<file path="src/rtl/mem_access_ctrl.sv">
// mem_access_ctrl: initiator side of the single-port 512x32 RAM.
// Accepts one load or store at a time from the control unit and sequences
// the RAM strobes so that address/data are stable before the write strobe
// rises and remain stable after it falls. Load data is captured into a
// holding register for the MDR.
//
// Ports:
//   clk, clr            clock, asynchronous active-high reset
//   req_rd, req_wr      load / store request (sampled only in IDLE)
//   addr_in, wdata_in   word address (MAR) and store data (MDR)
//   rdata_out           last captured load data
//   busy, done, err     not-idle, completion pulse, illegal-request pulse
//   ram_read/ram_write  RAM strobes (registered, never high together)
//   ram_address         RAM address
//   ram_wdata           RAM BusMuxOut
//   ram_rdata           RAM Mdatain
module mem_access_ctrl #(
  parameter int ADDR_W  = 9,
  parameter int DATA_W  = 32,
  parameter int RD_WAIT = 1,   // 0..15
  parameter int WR_CYC  = 1    // 1..15
) (
  input  logic              clk,
  input  logic              clr,
  input  logic              req_rd,
  input  logic              req_wr,
  input  logic [ADDR_W-1:0] addr_in,
  input  logic [DATA_W-1:0] wdata_in,
  output logic [DATA_W-1:0] rdata_out,
  output logic              busy,
  output logic              done,
  output logic              err,
  output logic              ram_read,
  output logic              ram_write,
  output logic [ADDR_W-1:0] ram_address,
  output logic [DATA_W-1:0] ram_wdata,
  input  logic [DATA_W-1:0] ram_rdata
);

  typedef enum logic [2:0] {
    S_IDLE, S_RD, S_WR_SETUP, S_WR_PULSE, S_WR_HOLD, S_DONE
  } state_e;

  localparam logic [3:0] RD_CNT = 4'(RD_WAIT);
  localparam logic [3:0] WR_CNT = 4'(WR_CYC - 1);

  state_e              state_q;
  logic [3:0]          cnt_q;
  logic [ADDR_W-1:0]   addr_q;
  logic [DATA_W-1:0]   wdata_q;
  logic [DATA_W-1:0]   rdata_q;
  logic                busy_q, done_q, err_q, rd_q, wr_q;

  // Every output is a flop updated together with the state, so strobes are
  // glitch-free and the async reset clears them in the same time step.
  always_ff @(posedge clk or posedge clr) begin
    if (clr) begin
      state_q <= S_IDLE;
      cnt_q   <= '0;
      addr_q  <= '0;
      wdata_q <= '0;
      rdata_q <= '0;
      busy_q  <= 1'b0;
      done_q  <= 1'b0;
      err_q   <= 1'b0;
      rd_q    <= 1'b0;
      wr_q    <= 1'b0;
    end else begin
      err_q <= 1'b0;
      case (state_q)
        S_IDLE: begin
          if (req_rd && !req_wr) begin
            addr_q  <= addr_in;
            cnt_q   <= RD_CNT;
            rd_q    <= 1'b1;
            busy_q  <= 1'b1;
            state_q <= S_RD;
          end else if (req_wr && !req_rd) begin
            addr_q  <= addr_in;
            wdata_q <= wdata_in;
            busy_q  <= 1'b1;
            state_q <= S_WR_SETUP;
          end else if (req_rd && req_wr) begin
            err_q <= 1'b1;  // ambiguous request: flag it, touch nothing
          end
        end
        S_RD: begin
          if (cnt_q != 4'd0) begin
            cnt_q <= cnt_q - 4'd1;
          end else begin
            rdata_q <= ram_rdata;
            rd_q    <= 1'b0;
            done_q  <= 1'b1;
            state_q <= S_DONE;
          end
        end
        S_WR_SETUP: begin
          cnt_q   <= WR_CNT;
          wr_q    <= 1'b1;
          state_q <= S_WR_PULSE;
        end
        S_WR_PULSE: begin
          if (cnt_q != 4'd0) begin
            cnt_q <= cnt_q - 4'd1;
          end else begin
            wr_q    <= 1'b0;
            state_q <= S_WR_HOLD;
          end
        end
        S_WR_HOLD: begin
          done_q  <= 1'b1;
          state_q <= S_DONE;
        end
        S_DONE: begin
          done_q  <= 1'b0;
          busy_q  <= 1'b0;
          state_q <= S_IDLE;
        end
        default: begin
          rd_q    <= 1'b0;
          wr_q    <= 1'b0;
          done_q  <= 1'b0;
          busy_q  <= 1'b0;
          state_q <= S_IDLE;
        end
      endcase
    end
  end

  assign rdata_out   = rdata_q;
  assign busy        = busy_q;
  assign done        = done_q;
  assign err         = err_q;
  assign ram_read    = rd_q;
  assign ram_write   = wr_q;
  assign ram_address = addr_q;
  assign ram_wdata   = wdata_q;

endmodule

</file>
<file path="config.mk">
export PLATFORM = asap7
export DESIGN_NAME = mem_access_ctrl
export DESIGN_NICKNAME = d
export VERILOG_FILES = /design/src/rtl/mem_access_ctrl.sv
export SDC_FILE = /design/constraint.sdc
export NUM_CORES = 1
export LEC_CHECK = 0
export BUFFER_PORTS_ARGS = -buffer_cell BUFx4_ASAP7_75t_R
export CAP_MARGIN = 10
export CORE_ASPECT_RATIO = 0.6
export CORE_MARGIN = 1.5
export CORE_UTILIZATION = 46
export CORNER = TC
export CTS_CLUSTER_SIZE = 20
export DETAILED_ROUTE_END_ITERATION = 16
export PLACE_DENSITY = 0.87
export SKIP_CTS_REPAIR_TIMING = 1
export SYNTH_ARGS = -nofsm -noshare
export SYNTH_HDL_FRONTEND = slang
export SYNTH_SLANG_ARGS = --single-unit
</file>
<file path="constraint.sdc">
# times in ps, capacitances in fF
create_clock -name clk -period 222 [get_ports clk]
set_clock_uncertainty 5 [all_clocks]
set_input_delay 11.1 -clock clk [delete_from_list [all_inputs] [get_ports clk]]
set_output_delay 11.1 -clock clk [all_outputs]
set_load 2 [all_outputs]
</file>
==> results.tsv, run 1 <==
metric	value	unit
detail_route.wl_per_cell	1.852	um
die_width	17.34	um
regToRegStartpoint	state_q[2]	
synthesis.instances	383	
critPathSlowestCell	DFFASRHQNx1	
row_count	31	
cp_max_fo	10	
worst_path_largest_cell_delay	67	ps
final_cell_mix	166 x BUFx4, 146 x BUFx2, 86 x INVx1	
final_common_cell	BUFx4	
power.static_leakage	79.12	nW
detail-route-antenna-nets	0	
failing_checks	hold timing, setup timing	
synth.yosys.seq_area_share	56.74	%
drtPass1Iterations	2	
placeableCoreArea	119.8	um2
power.ir.vdd_worst	0.007861	V
sequentialPowerShare	32.4	%
cts_tree	done	
num_antenna_cells	0	
global_route.overflow_total	0	
timing.critical_path.cells	INVx1 > OR5x1 > BUFx6f > BUFx6f > NAND2x1 > OA21x2	
critical_path.startpoint_type	register	
post_synth_fa_ha_maj_area_fraction	0	%
cts-htree-levels	3	
largest_family_of_logic_cells_by_synthesized_area	compound AO/OA/AOI/OAI gates	
clock_sink_count	85	
post-route-drc-count	0	
number_of_cts_inserted_buffers	9	
fp.dieArea	201.3	um2
maximum_number_of_pins_on_one_net_before_global_route_repair	65	
fin_ws	-36.96	ps
async_flop_share	100.0	%
crit_path_frequent_cell	BUFx6f	
layout-drive-gt1-share	61.07	%
hold_path_depth	3	
total_via_count_after_detailed_routing	5156	
period_share	116.6	%
critical_path.endpoint_type	register	
timing.final.crit_period	259.0	ps
max_cap_viol_count	0	
synth_compound_gate_area_share	18.51	%
post_synth_num_cell_types	28	
syn_area	56.79	um2
drtIter0Drc	55	
share_clk_of_total_power	9.6	%
slew_headroom	56.18	%
drv_slew	0	
cp.required	263	ps
timing.setup.critical_path_class	reg -> reg	
postPlaceCellArea	78.73	um2
total_number_of_nets_in_the_final_design	877	
layout-area-overhead-vs-synth	66.75	%
worstRegToRegCells	6	
fmaxAchievable	3862	MHz
ys_seq_elements	85	
timing_hold_violations_final	4	
setup.worst_path.start	state_q[2]	
dpl.hpwl	1.057	mm
clk-insertion-delay-late	64	ps
ios	155	
avg_cell_area_syn	0.1483	um2
ys_dominant_reg_cell	DFFASRHQNx1	
critPathArrivalTime	300	ps
initial_utilization	47.41	%
status	finished, violations left	
synth_xor_area_share	0.2824	%
track_usage	8.078	%
die_height	11.61	um
first_global_vias	4114	
unrepaired_setup_endpoints_after_global_routing	yes	
power	2.748	mW
io_buffers	154	
p_int	1.811	mW
globalplace.congestion	0.5517	
setup_viol	76	
design_area	94.70	um2
grt_first_pass_wirelength	2.110	mm
total_detailed_routing_wirelength	1.604	mm
pwr-share-comb	57.9	%
cts.reportedPaths.clkPinSlew	24	ps
worst_hold_slack	-15.30	ps
fill_cells	504	
area_fraction_in_and_or_nand_and_nor_cells_after_synthesis	13.66	%
cellPowerDensity	29010	nW/um2
hold_start	req_wr	
synth-warning-count	1	
timing_worst_slew_pin_value	140.2	ps
ctsLongestPathBuffers	2	
preCtsSetupSlack	-25.69	ps
net_switching_share_of_the_total_power	34.09	%
clockRootBuffer	BUFx4	
route.detailed.vias_per_inst	5.954	
timing.hold.worst.class	in -> reg	
net_sw_power	0.9366	mW
metrics by stage:
step / utilization, % / instances / TNS, ps
after floorplan: - / 467 / -1013
after global placement: 65.73 / 692 / -748.1
after detailed placement: 65.73 / 692 / -1068
after CTS: 67.07 / 707 / -1499
after global routing: 79.06 / 866 / -1918
final: 79.06 / 866 / -1694
worst max-delay path: cells and delay by family, from the launching register on:
kind                   cells  cell delay [ps]
AND/OR/NAND/NOR            2               70
AO/OA/AOI/OAI              1               23
buffers and inverters      3               73
flip-flops                 1               67
registers in the layout (all words and copies together), names as in the netlist:
| name | count |
|---|---|
| ram_address | 9 |
| ram_write | 1 |
| cnt_q | 4 |
| err | 1 |
| ram_read | 1 |
| done | 1 |
| busy | 1 |
| ram_wdata | 32 |
| rdata_out | 32 |
| state_q | 3 |
synth_stat cells, types with 2 or more instances:
cell | n | share of area, %
AND2x2 | 2 | 0.31
AND3x1 | 5 | 0.77
AND4x1 | 3 | 0.54
AO21x1 | 16 | 2.5
AO221x1 | 2 | 0.51
AO32x1 | 3 | 0.62
BUFx12f | 3 | 1.4
BUFx2 | 10 | 1.3
BUFx4f | 3 | 0.62
BUFx6f | 2 | 0.51
DFFASRHQNx1 | 85 | 57
INVx1 | 87 | 6.7
NAND2x1 | 39 | 6.0
NOR2x1 | 4 | 0.62
OA211x2 | 2 | 0.41
OA21x2 | 74 | 13
OR2x2 | 32 | 4.9
final timing paths:
path	endpoint	slack (ps)
max reg2reg	ram_wdata[0]	-37
min in group asynchronous	ram_wdata[19]	8
max	ram_wdata[0]	-37
min reg2reg	ram_wdata[9]	65
min	err	-15
max in group asynchronous	ram_wdata[0]	150
layout make-up:
class / count / area, um2 / area share, %
clock buffer: 12 / 1.371 / 1.447
clock inverter: 3 / 0.2333 / 0.2463
multi-input combinational: 190 / 19.76 / 20.86
inverter: 89 / 3.951 / 4.172
tap: 62 / 1.808 / 1.909
timing repair buffer: 340 / 31.64 / 33.41
tie: 85 / 3.718 / 3.926
sequential: 85 / 32.22 / 34.03
routing by layer:
metal	part of all wire (%)	wire length (um)	track usage, %
M7	0	0	0
M6	0	0	0
M5	5.1	82	2.659
M4	11	182	4.408
M3	49	782	14.62
M2	35	557	18.24
power by group through the flow:
stage                     logic, mW  clock network [mW]  registers [mW]
after floorplan               0.899                   0           0.881
after global placement         1.37                   0           0.887
after detailed placement       1.39                   0           0.890
after CTS                      1.40               0.268           0.877
after global routing           1.66               0.282           0.902
final                          1.59               0.265           0.892
logic make-up (layout without fill, tap and decap cells):
kind of cell,after synthesis,count (layout)
flops,85,85
other cells,1,85
compound gates,102,102
xor+xnor,1,1
simple gates,87,87
buf+inv,107,444
Power figures use the tool's default switching activity.
==> run 2, diff against run 1 <==
--- a/config.mk
+++ b/config.mk
@@ -8,3 +8,3 @@
 export BUFFER_PORTS_ARGS = -buffer_cell BUFx4_ASAP7_75t_R
-export CAP_MARGIN = 10
+export CAP_MARGIN = 15
 export CORE_ASPECT_RATIO = 0.6
==> constraint.sdc (replaced) <==
# times in ps, capacitances in fF
create_clock -name clk -period 222 [get_ports clk]
set_clock_uncertainty 5 [all_clocks]
set_input_delay 33.3 -clock clk [delete_from_list [all_inputs] [get_ports clk]]
set_output_delay 33.3 -clock clk [all_outputs]
set_load 2 [all_outputs]
==> results.tsv, run 2 (synthesis gave the netlist of run 1 again) <==
metric	value	unit	change
globalplace.congestion	0.5526		was 0.5517
numPlacedInstances	691		was 692
global_route.overflow_total	0		unchanged
drtPass1Iterations	2		unchanged
detail-route-antenna-nets	0		unchanged
row_count	31		unchanged
postPlaceCellArea	78.53	um2	was 78.73 um2
power	2.606	mW	was 2.748 mW
detail_route.wl_per_cell	1.852	um	about the same
timing.hold.worst.class	in -> reg		unchanged
clockRootBuffer	BUFx4		unchanged
critPathArrivalTime	302	ps	was 300 ps
io_buffers	154		unchanged
fin_setup_tns	-1852	ps	was -1694 ps
die_height	11.61	um	unchanged
cts-htree-levels	3		unchanged
route.layer.m2.wl	492	um	was 557 um
setup_viol	74		was 76
final_core_utilization	71.82	%	was 79.06%
total_detailed_routing_wirelength	1.413	mm	was 1.604 mm
maximum_number_of_pins_on_one_net_before_global_route_repair	65		unchanged
period_share	117.5	%	was 116.6%
placeableCoreArea	119.8	um2	unchanged
track_usage	7.974	%	was 8.078%
fp.dieArea	201.3	um2	unchanged
die_width	17.34	um	unchanged
cellPowerDensity	30300	nW/um2	was 29,010 nW/um2
cp_max_fo	8		was 10
fmaxAchievable	3833	MHz	was 3862 MHz
clk-insertion-delay-late	64	ps	about the same
max_cap_viol_count	0		unchanged
timing_hold_violations_final	0		was 4
dpl.hpwl	1.049	mm	was 1.057 mm
first_global_vias	4178		was 4,114
clock_sink_count	85		unchanged
unrepaired_setup_endpoints_after_global_routing	yes		unchanged
grt_first_pass_wirelength	2.089	mm	was 2.110 mm
total_m4_wirelength_after_detailed_routing	188	um	was 182 um
failing_checks	setup timing		was hold timing, setup timing
drtIter0Drc	91		was 55
power.ir.vdd_worst	0.007810	V	was 0.007861 V
timing.final.crit_period	260.9	ps	was 259.0 ps
num_antenna_cells	0		unchanged
cts.reportedPaths.clkPinSlew	26	ps	was 24 ps
cts_tree	done		unchanged
timing.setup.critical_path_class	reg -> reg		unchanged
initial_utilization	47.41	%	unchanged
maxUsedRoutingLayer	M5		unchanged
route.detailed.vias_per_inst	6.021		was 5.954
total_via_count_after_detailed_routing	4594		was 5,156
post-route-drc-count	0		unchanged
critical_path.endpoint_type	register		unchanged
final_cell_mix	161 x BUFx4, 86 x INVx1, 85 x DFFASRHQNx1, 85 x TIEHIx1, 74 x OA21x2		was 166 x BUFx4, 146 x BUFx2, 86 x INVx1
final_common_cell	BUFx4		unchanged
total_number_of_nets_in_the_final_design	774		was 877
ios	155		unchanged
drv_slew	0		unchanged
number_of_cts_inserted_buffers	9		unchanged
design_area	86.02	um2	was 94.70 um2
timing_worst_slew_pin_value	114.0	ps	was 140.2 ps
critical_path.startpoint_type	register		unchanged
cp.required	264	ps	was 263 ps
finish.cell_count_without_fillers	763		was 866
ctsLongestPathBuffers	2		unchanged
slew_headroom	64.39	%	was 56.18%
m3WireLength	665	um	was 782 um
fin_ws	-38.89	ps	was -36.96 ps
power.static_leakage	70.11	nW	was 79.12 nW
layout-area-overhead-vs-synth	51.48	%	was 66.75%
layout-drive-gt1-share	53.92	%	was 61.07%
status	finished, violations left		unchanged
## run 2: changes by cell type in the layout (fill, tap and decap cells not counted), moves of 2 or more
cell,change
BUFx2,-102
NAND2x1,+9
NAND2x2,-9
BUFx4,-5
BUFx3,+4
BUFx10,-2
BUFx6f,+2
## run 2: where the power goes
group / leakage (nW) / switching, mW / total (mW) / internal, mW
Sequential: 15.8 / 0.111 / 0.882 / 0.772
Combinational: 52.8 / 0.630 / 1.49 / 0.856
Clock: 1.54 / 0.148 / 0.238 / 0.0895
## run 2: per-layer routing
| metal | vias up | global-route usage (%) |
|---|---|---|
| M7 | - | 0 |
| M6 | 0 | 0 |
| M5 | 0 | 2.274 |
| M4 | 84 | 4.331 |
| M3 | 380 | 15.40 |
| M2 | 2410 | 17.19 |
| M1 | 1720 | - |
## run 2: cell type report
class	instances	area (um2)
sequential	85	32.22
multi-input combinational	190	19.04
clock inverter	4	0.3062
fill	585	33.75
inverter	89	3.951
tie	85	3.718
timing repair buffer	237	23.91
tap	62	1.808
clock buffer	11	1.064
## run 2: worst max-delay path, stage by stage (launching register included)
cell and delay [ps]:
DFFASRHQNx1 73, INVx1 21, OR5x2 57, BUFx6f 27, BUFx12f 22, NAND2x1 12, OA21x2 23
## run 2: path summary, 6_finish.rpt
kind	start	slack (ps)	cells past startpoint	endpoint
min in group asynchronous	clr	14	4	ram_wdata[20]
max in group asynchronous	clr	156	4	state_q[0]
max	state_q[2]	-39	6	ram_wdata[2]
min	ram_rdata[31]	7	3	rdata_out[31]
min reg2reg	ram_wdata[9]	65	2	ram_wdata[9]
max reg2reg	state_q[2]	-39	6	ram_wdata[2]
## run 2: per-stage QoR
stage | hold WS [ps] | setup WS, ps
floorplan | 29.93 | -23.86
global placement | 62.88 | -24.50
detailed placement | 63.09 | -29.33
CTS | -10.32 | -35.69
global route | 1.938 | -47.91
finish | 6.580 | -38.89
==> run 3, diff against run 2 <==
Settings changed: CELL_PAD_IN_SITES_DETAIL_PLACEMENT set to 1, CELL_PAD_IN_SITES_GLOBAL_PLACEMENT set to 1, CORE_UTILIZATION 46 to 36, GPL_TIMING_DRIVEN set to 0, PLACE_DENSITY 0.87 to 0.88.
==> results.tsv, run 3 (synthesis gave the netlist of run 1 again) <==
metric	value	unit	change
status	finished, violations left		unchanged
failing_checks	setup timing		unchanged
critical_path.startpoint_type	register		unchanged
p_int	1.776	mW	was 1.717 mW
total_number_of_nets_in_the_final_design	788		was 774
hold_start	ram_rdata[26]		was ram_rdata[31]
cts-htree-levels	3		unchanged
postPlaceCellArea	78.78	um2	was 78.53 um2
placeableCoreArea	153.1	um2	was 119.8 um2
timing_worst_slew_pin_value	137.6	ps	was 114.0 ps
max_cap_viol_count	0		unchanged
total_via_count_after_detailed_routing	4633		was 4,594
drtPass1Iterations	4		was 2
fin_setup_tns	-2240	ps	was -1852 ps
drtIter0Drc	59		was 91
critPathSlowestCell	DFFASRHQNx1		unchanged
period_share	117.8	%	was 117.5%
grt_first_pass_wirelength	2.310	mm	was 2.089 mm
num_antenna_cells	0		unchanged
detail_route.wl_per_cell	2.050	um	was 1.852 um
ctsLongestPathBuffers	2		unchanged
worst_path_largest_cell_delay	81	ps	was 73 ps
design_area	88.14	um2	was 86.02 um2
dpl.hpwl	1.166	mm	was 1.049 mm
final_common_cell	BUFx4		unchanged
clock_sink_count	85		unchanged
timing.hold.worst.class	in -> reg		unchanged
m3WireLength	763	um	was 665 um
final_core_utilization	57.57	%	was 71.82%
die_height	12.73	um	was 11.61 um
finish.cell_count_without_fillers	786		was 763
globalplace.congestion	0.5286		was 0.5526
number_of_cts_inserted_buffers	9		unchanged
final_cell_mix	161 x BUFx4, 85 x INVx1, 85 x DFFASRHQNx1, 85 x TIEHIx1, 74 x OA21x2		was 161 x BUFx4, 86 x INVx1, 85 x DFFASRHQNx1, 85 x TIEHIx1, 74 x OA21x2
initial_utilization	37.10	%	was 47.41%
sequentialPowerShare	32.6	%	was 33.9%
cellPowerDensity	30600	nW/um2	was 30,300 nW/um2
route.layer.m2.wl	606	um	was 492 um
total_detailed_routing_wirelength	1.611	mm	was 1.413 mm
die_width	19.21	um	was 17.34 um
path_buf_inv	2		was 3
layout-area-overhead-vs-synth	55.20	%	was 51.48%
cp_max_fo	10		was 8
timing.setup.critical_path_class	reg -> reg		unchanged
setup.worst_path.start	state_q[2]		unchanged
io_buffers	154		unchanged
post-route-drc-count	0		unchanged
timing_hold_violations_final	0		unchanged
track_usage	7.298	%	was 7.974%
timing.final.crit_period	261.5	ps	was 260.9 ps
ios	155		unchanged
row_count	35		was 31
pwr-share-comb	57.4	%	was 57.0%
timing.critical_path.cells	BUFx3 > AND2x4 > NAND3x2 > BUFx6f > OR2x2 > OA21x2		was INVx1 > OR5x2 > BUFx6f > BUFx12f > NAND2x1 > OA21x2
drv_slew	0		unchanged
fmaxAchievable	3824	MHz	was 3833 MHz
unrepaired_setup_endpoints_after_global_routing	yes		unchanged
setup_viol	78		was 74
numPlacedInstances	692		was 691
power.ir.vdd_worst	0.009827	V	was 0.007810 V
share_clk_of_total_power	10.0	%	was 9.1%
total_m4_wirelength_after_detailed_routing	160	um	was 188 um
net_sw_power	0.9203	mW	was 0.8888 mW
critical_path.endpoint_type	register		unchanged
slew_headroom	57.01	%	was 64.39%
cp.required	264	ps	about the same
first_global_vias	4352		was 4,178
power.static_leakage	72.93	nW	was 70.11 nW
critPathArrivalTime	304	ps	was 302 ps
fp.dieArea	244.6	um2	was 201.3 um2
clockRootBuffer	BUFx4		unchanged
clk-insertion-delay-late	64	ps	about the same
global_route.overflow_total	0		unchanged
cts_tree	done		unchanged
regToRegStartpoint	state_q[2]		unchanged
route.detailed.vias_per_inst	5.894		was 6.021
layout-drive-gt1-share	54.75	%	was 53.92%
maximum_number_of_pins_on_one_net_before_global_route_repair	46		was 65
detail-route-antenna-nets	0		unchanged
cts.reportedPaths.clkPinSlew	28	ps	was 26 ps
fin_ws	-39.48	ps	was -38.89 ps
path_delay_family	flip-flops		unchanged
net_switching_share_of_the_total_power	34.13	%	was 34.11%
## run 3: cell count changes in the layout (fill, tap and decap cells not counted), sizes merged
cell,change
CKINVDC,+1
BUF,+15
INV,-1
## run 3: worst paths after layout
check / depth (start not counted) / slack [ps] / end
worst min register to register: 2 / 65 / ram_wdata[10]
worst max-delay path: 6 / -39 / rdata_out[4]
worst max register to register: 6 / -39 / rdata_out[4]
worst min-delay path: 3 / 4 / rdata_out[26]
max in group asynchronous: 4 / 88 / state_q[0]
min in group asynchronous: 3 / 10 / rdata_out[7]
## run 3: cell type report
class,instances,area [um2]
Timing Repair Buffer,233,22.69
Clock inverter,4,0.5686
Fill cell,1128,64.95
Tap cell,70,2.041
Clock buffer,12,1.268
Inverter,89,3.995
Sequential cell,85,32.22
Tie cell,85,3.718
Buffer,18,2.624
Multi-Input combinational cell,190,19.01
## run 3: through the flow
step,worst slack [ps],power [mW],hold slack (ps)
after detailed placement,-40.58,2.278,59.93
after floorplan,-23.86,1.780,29.93
after CTS,-47.37,2.546,-14.55
after global routing,-45.30,2.804,0.4905
after global placement,-38.30,2.248,59.89
final,-39.48,2.697,4.423
## run 3: worst reg2reg max path, stage by stage (launching register included)
cell and delay [ps]:
DFFASRHQNx1 81, BUFx3 32, AND2x4 22, NAND3x2 29, BUFx6f 31, OR2x2 22, OA21x2 21
## run 3: metal layers
layer	vias to the layer above	global-route usage [%]	share of wire [%]
M1	1748	-	-
M2	2522	16.20	38
M3	278	13.92	47
M4	85	3.413	9.9
M5	0	2.396	5.0
M6	0	0	0
M7	-	0	0
## run 3: power by group through the flow
| stage | clock, mW | combinational (mW) | sequential [mW] |
|---|---|---|---|
| detailed placement | 0 | 1.38 | 0.896 |
| CTS | 0.276 | 1.39 | 0.882 |
| global placement | 0 | 1.36 | 0.891 |
| global route | 0.289 | 1.62 | 0.892 |
| floorplan | 0 | 0.899 | 0.881 |
| finish | 0.270 | 1.55 | 0.879 |
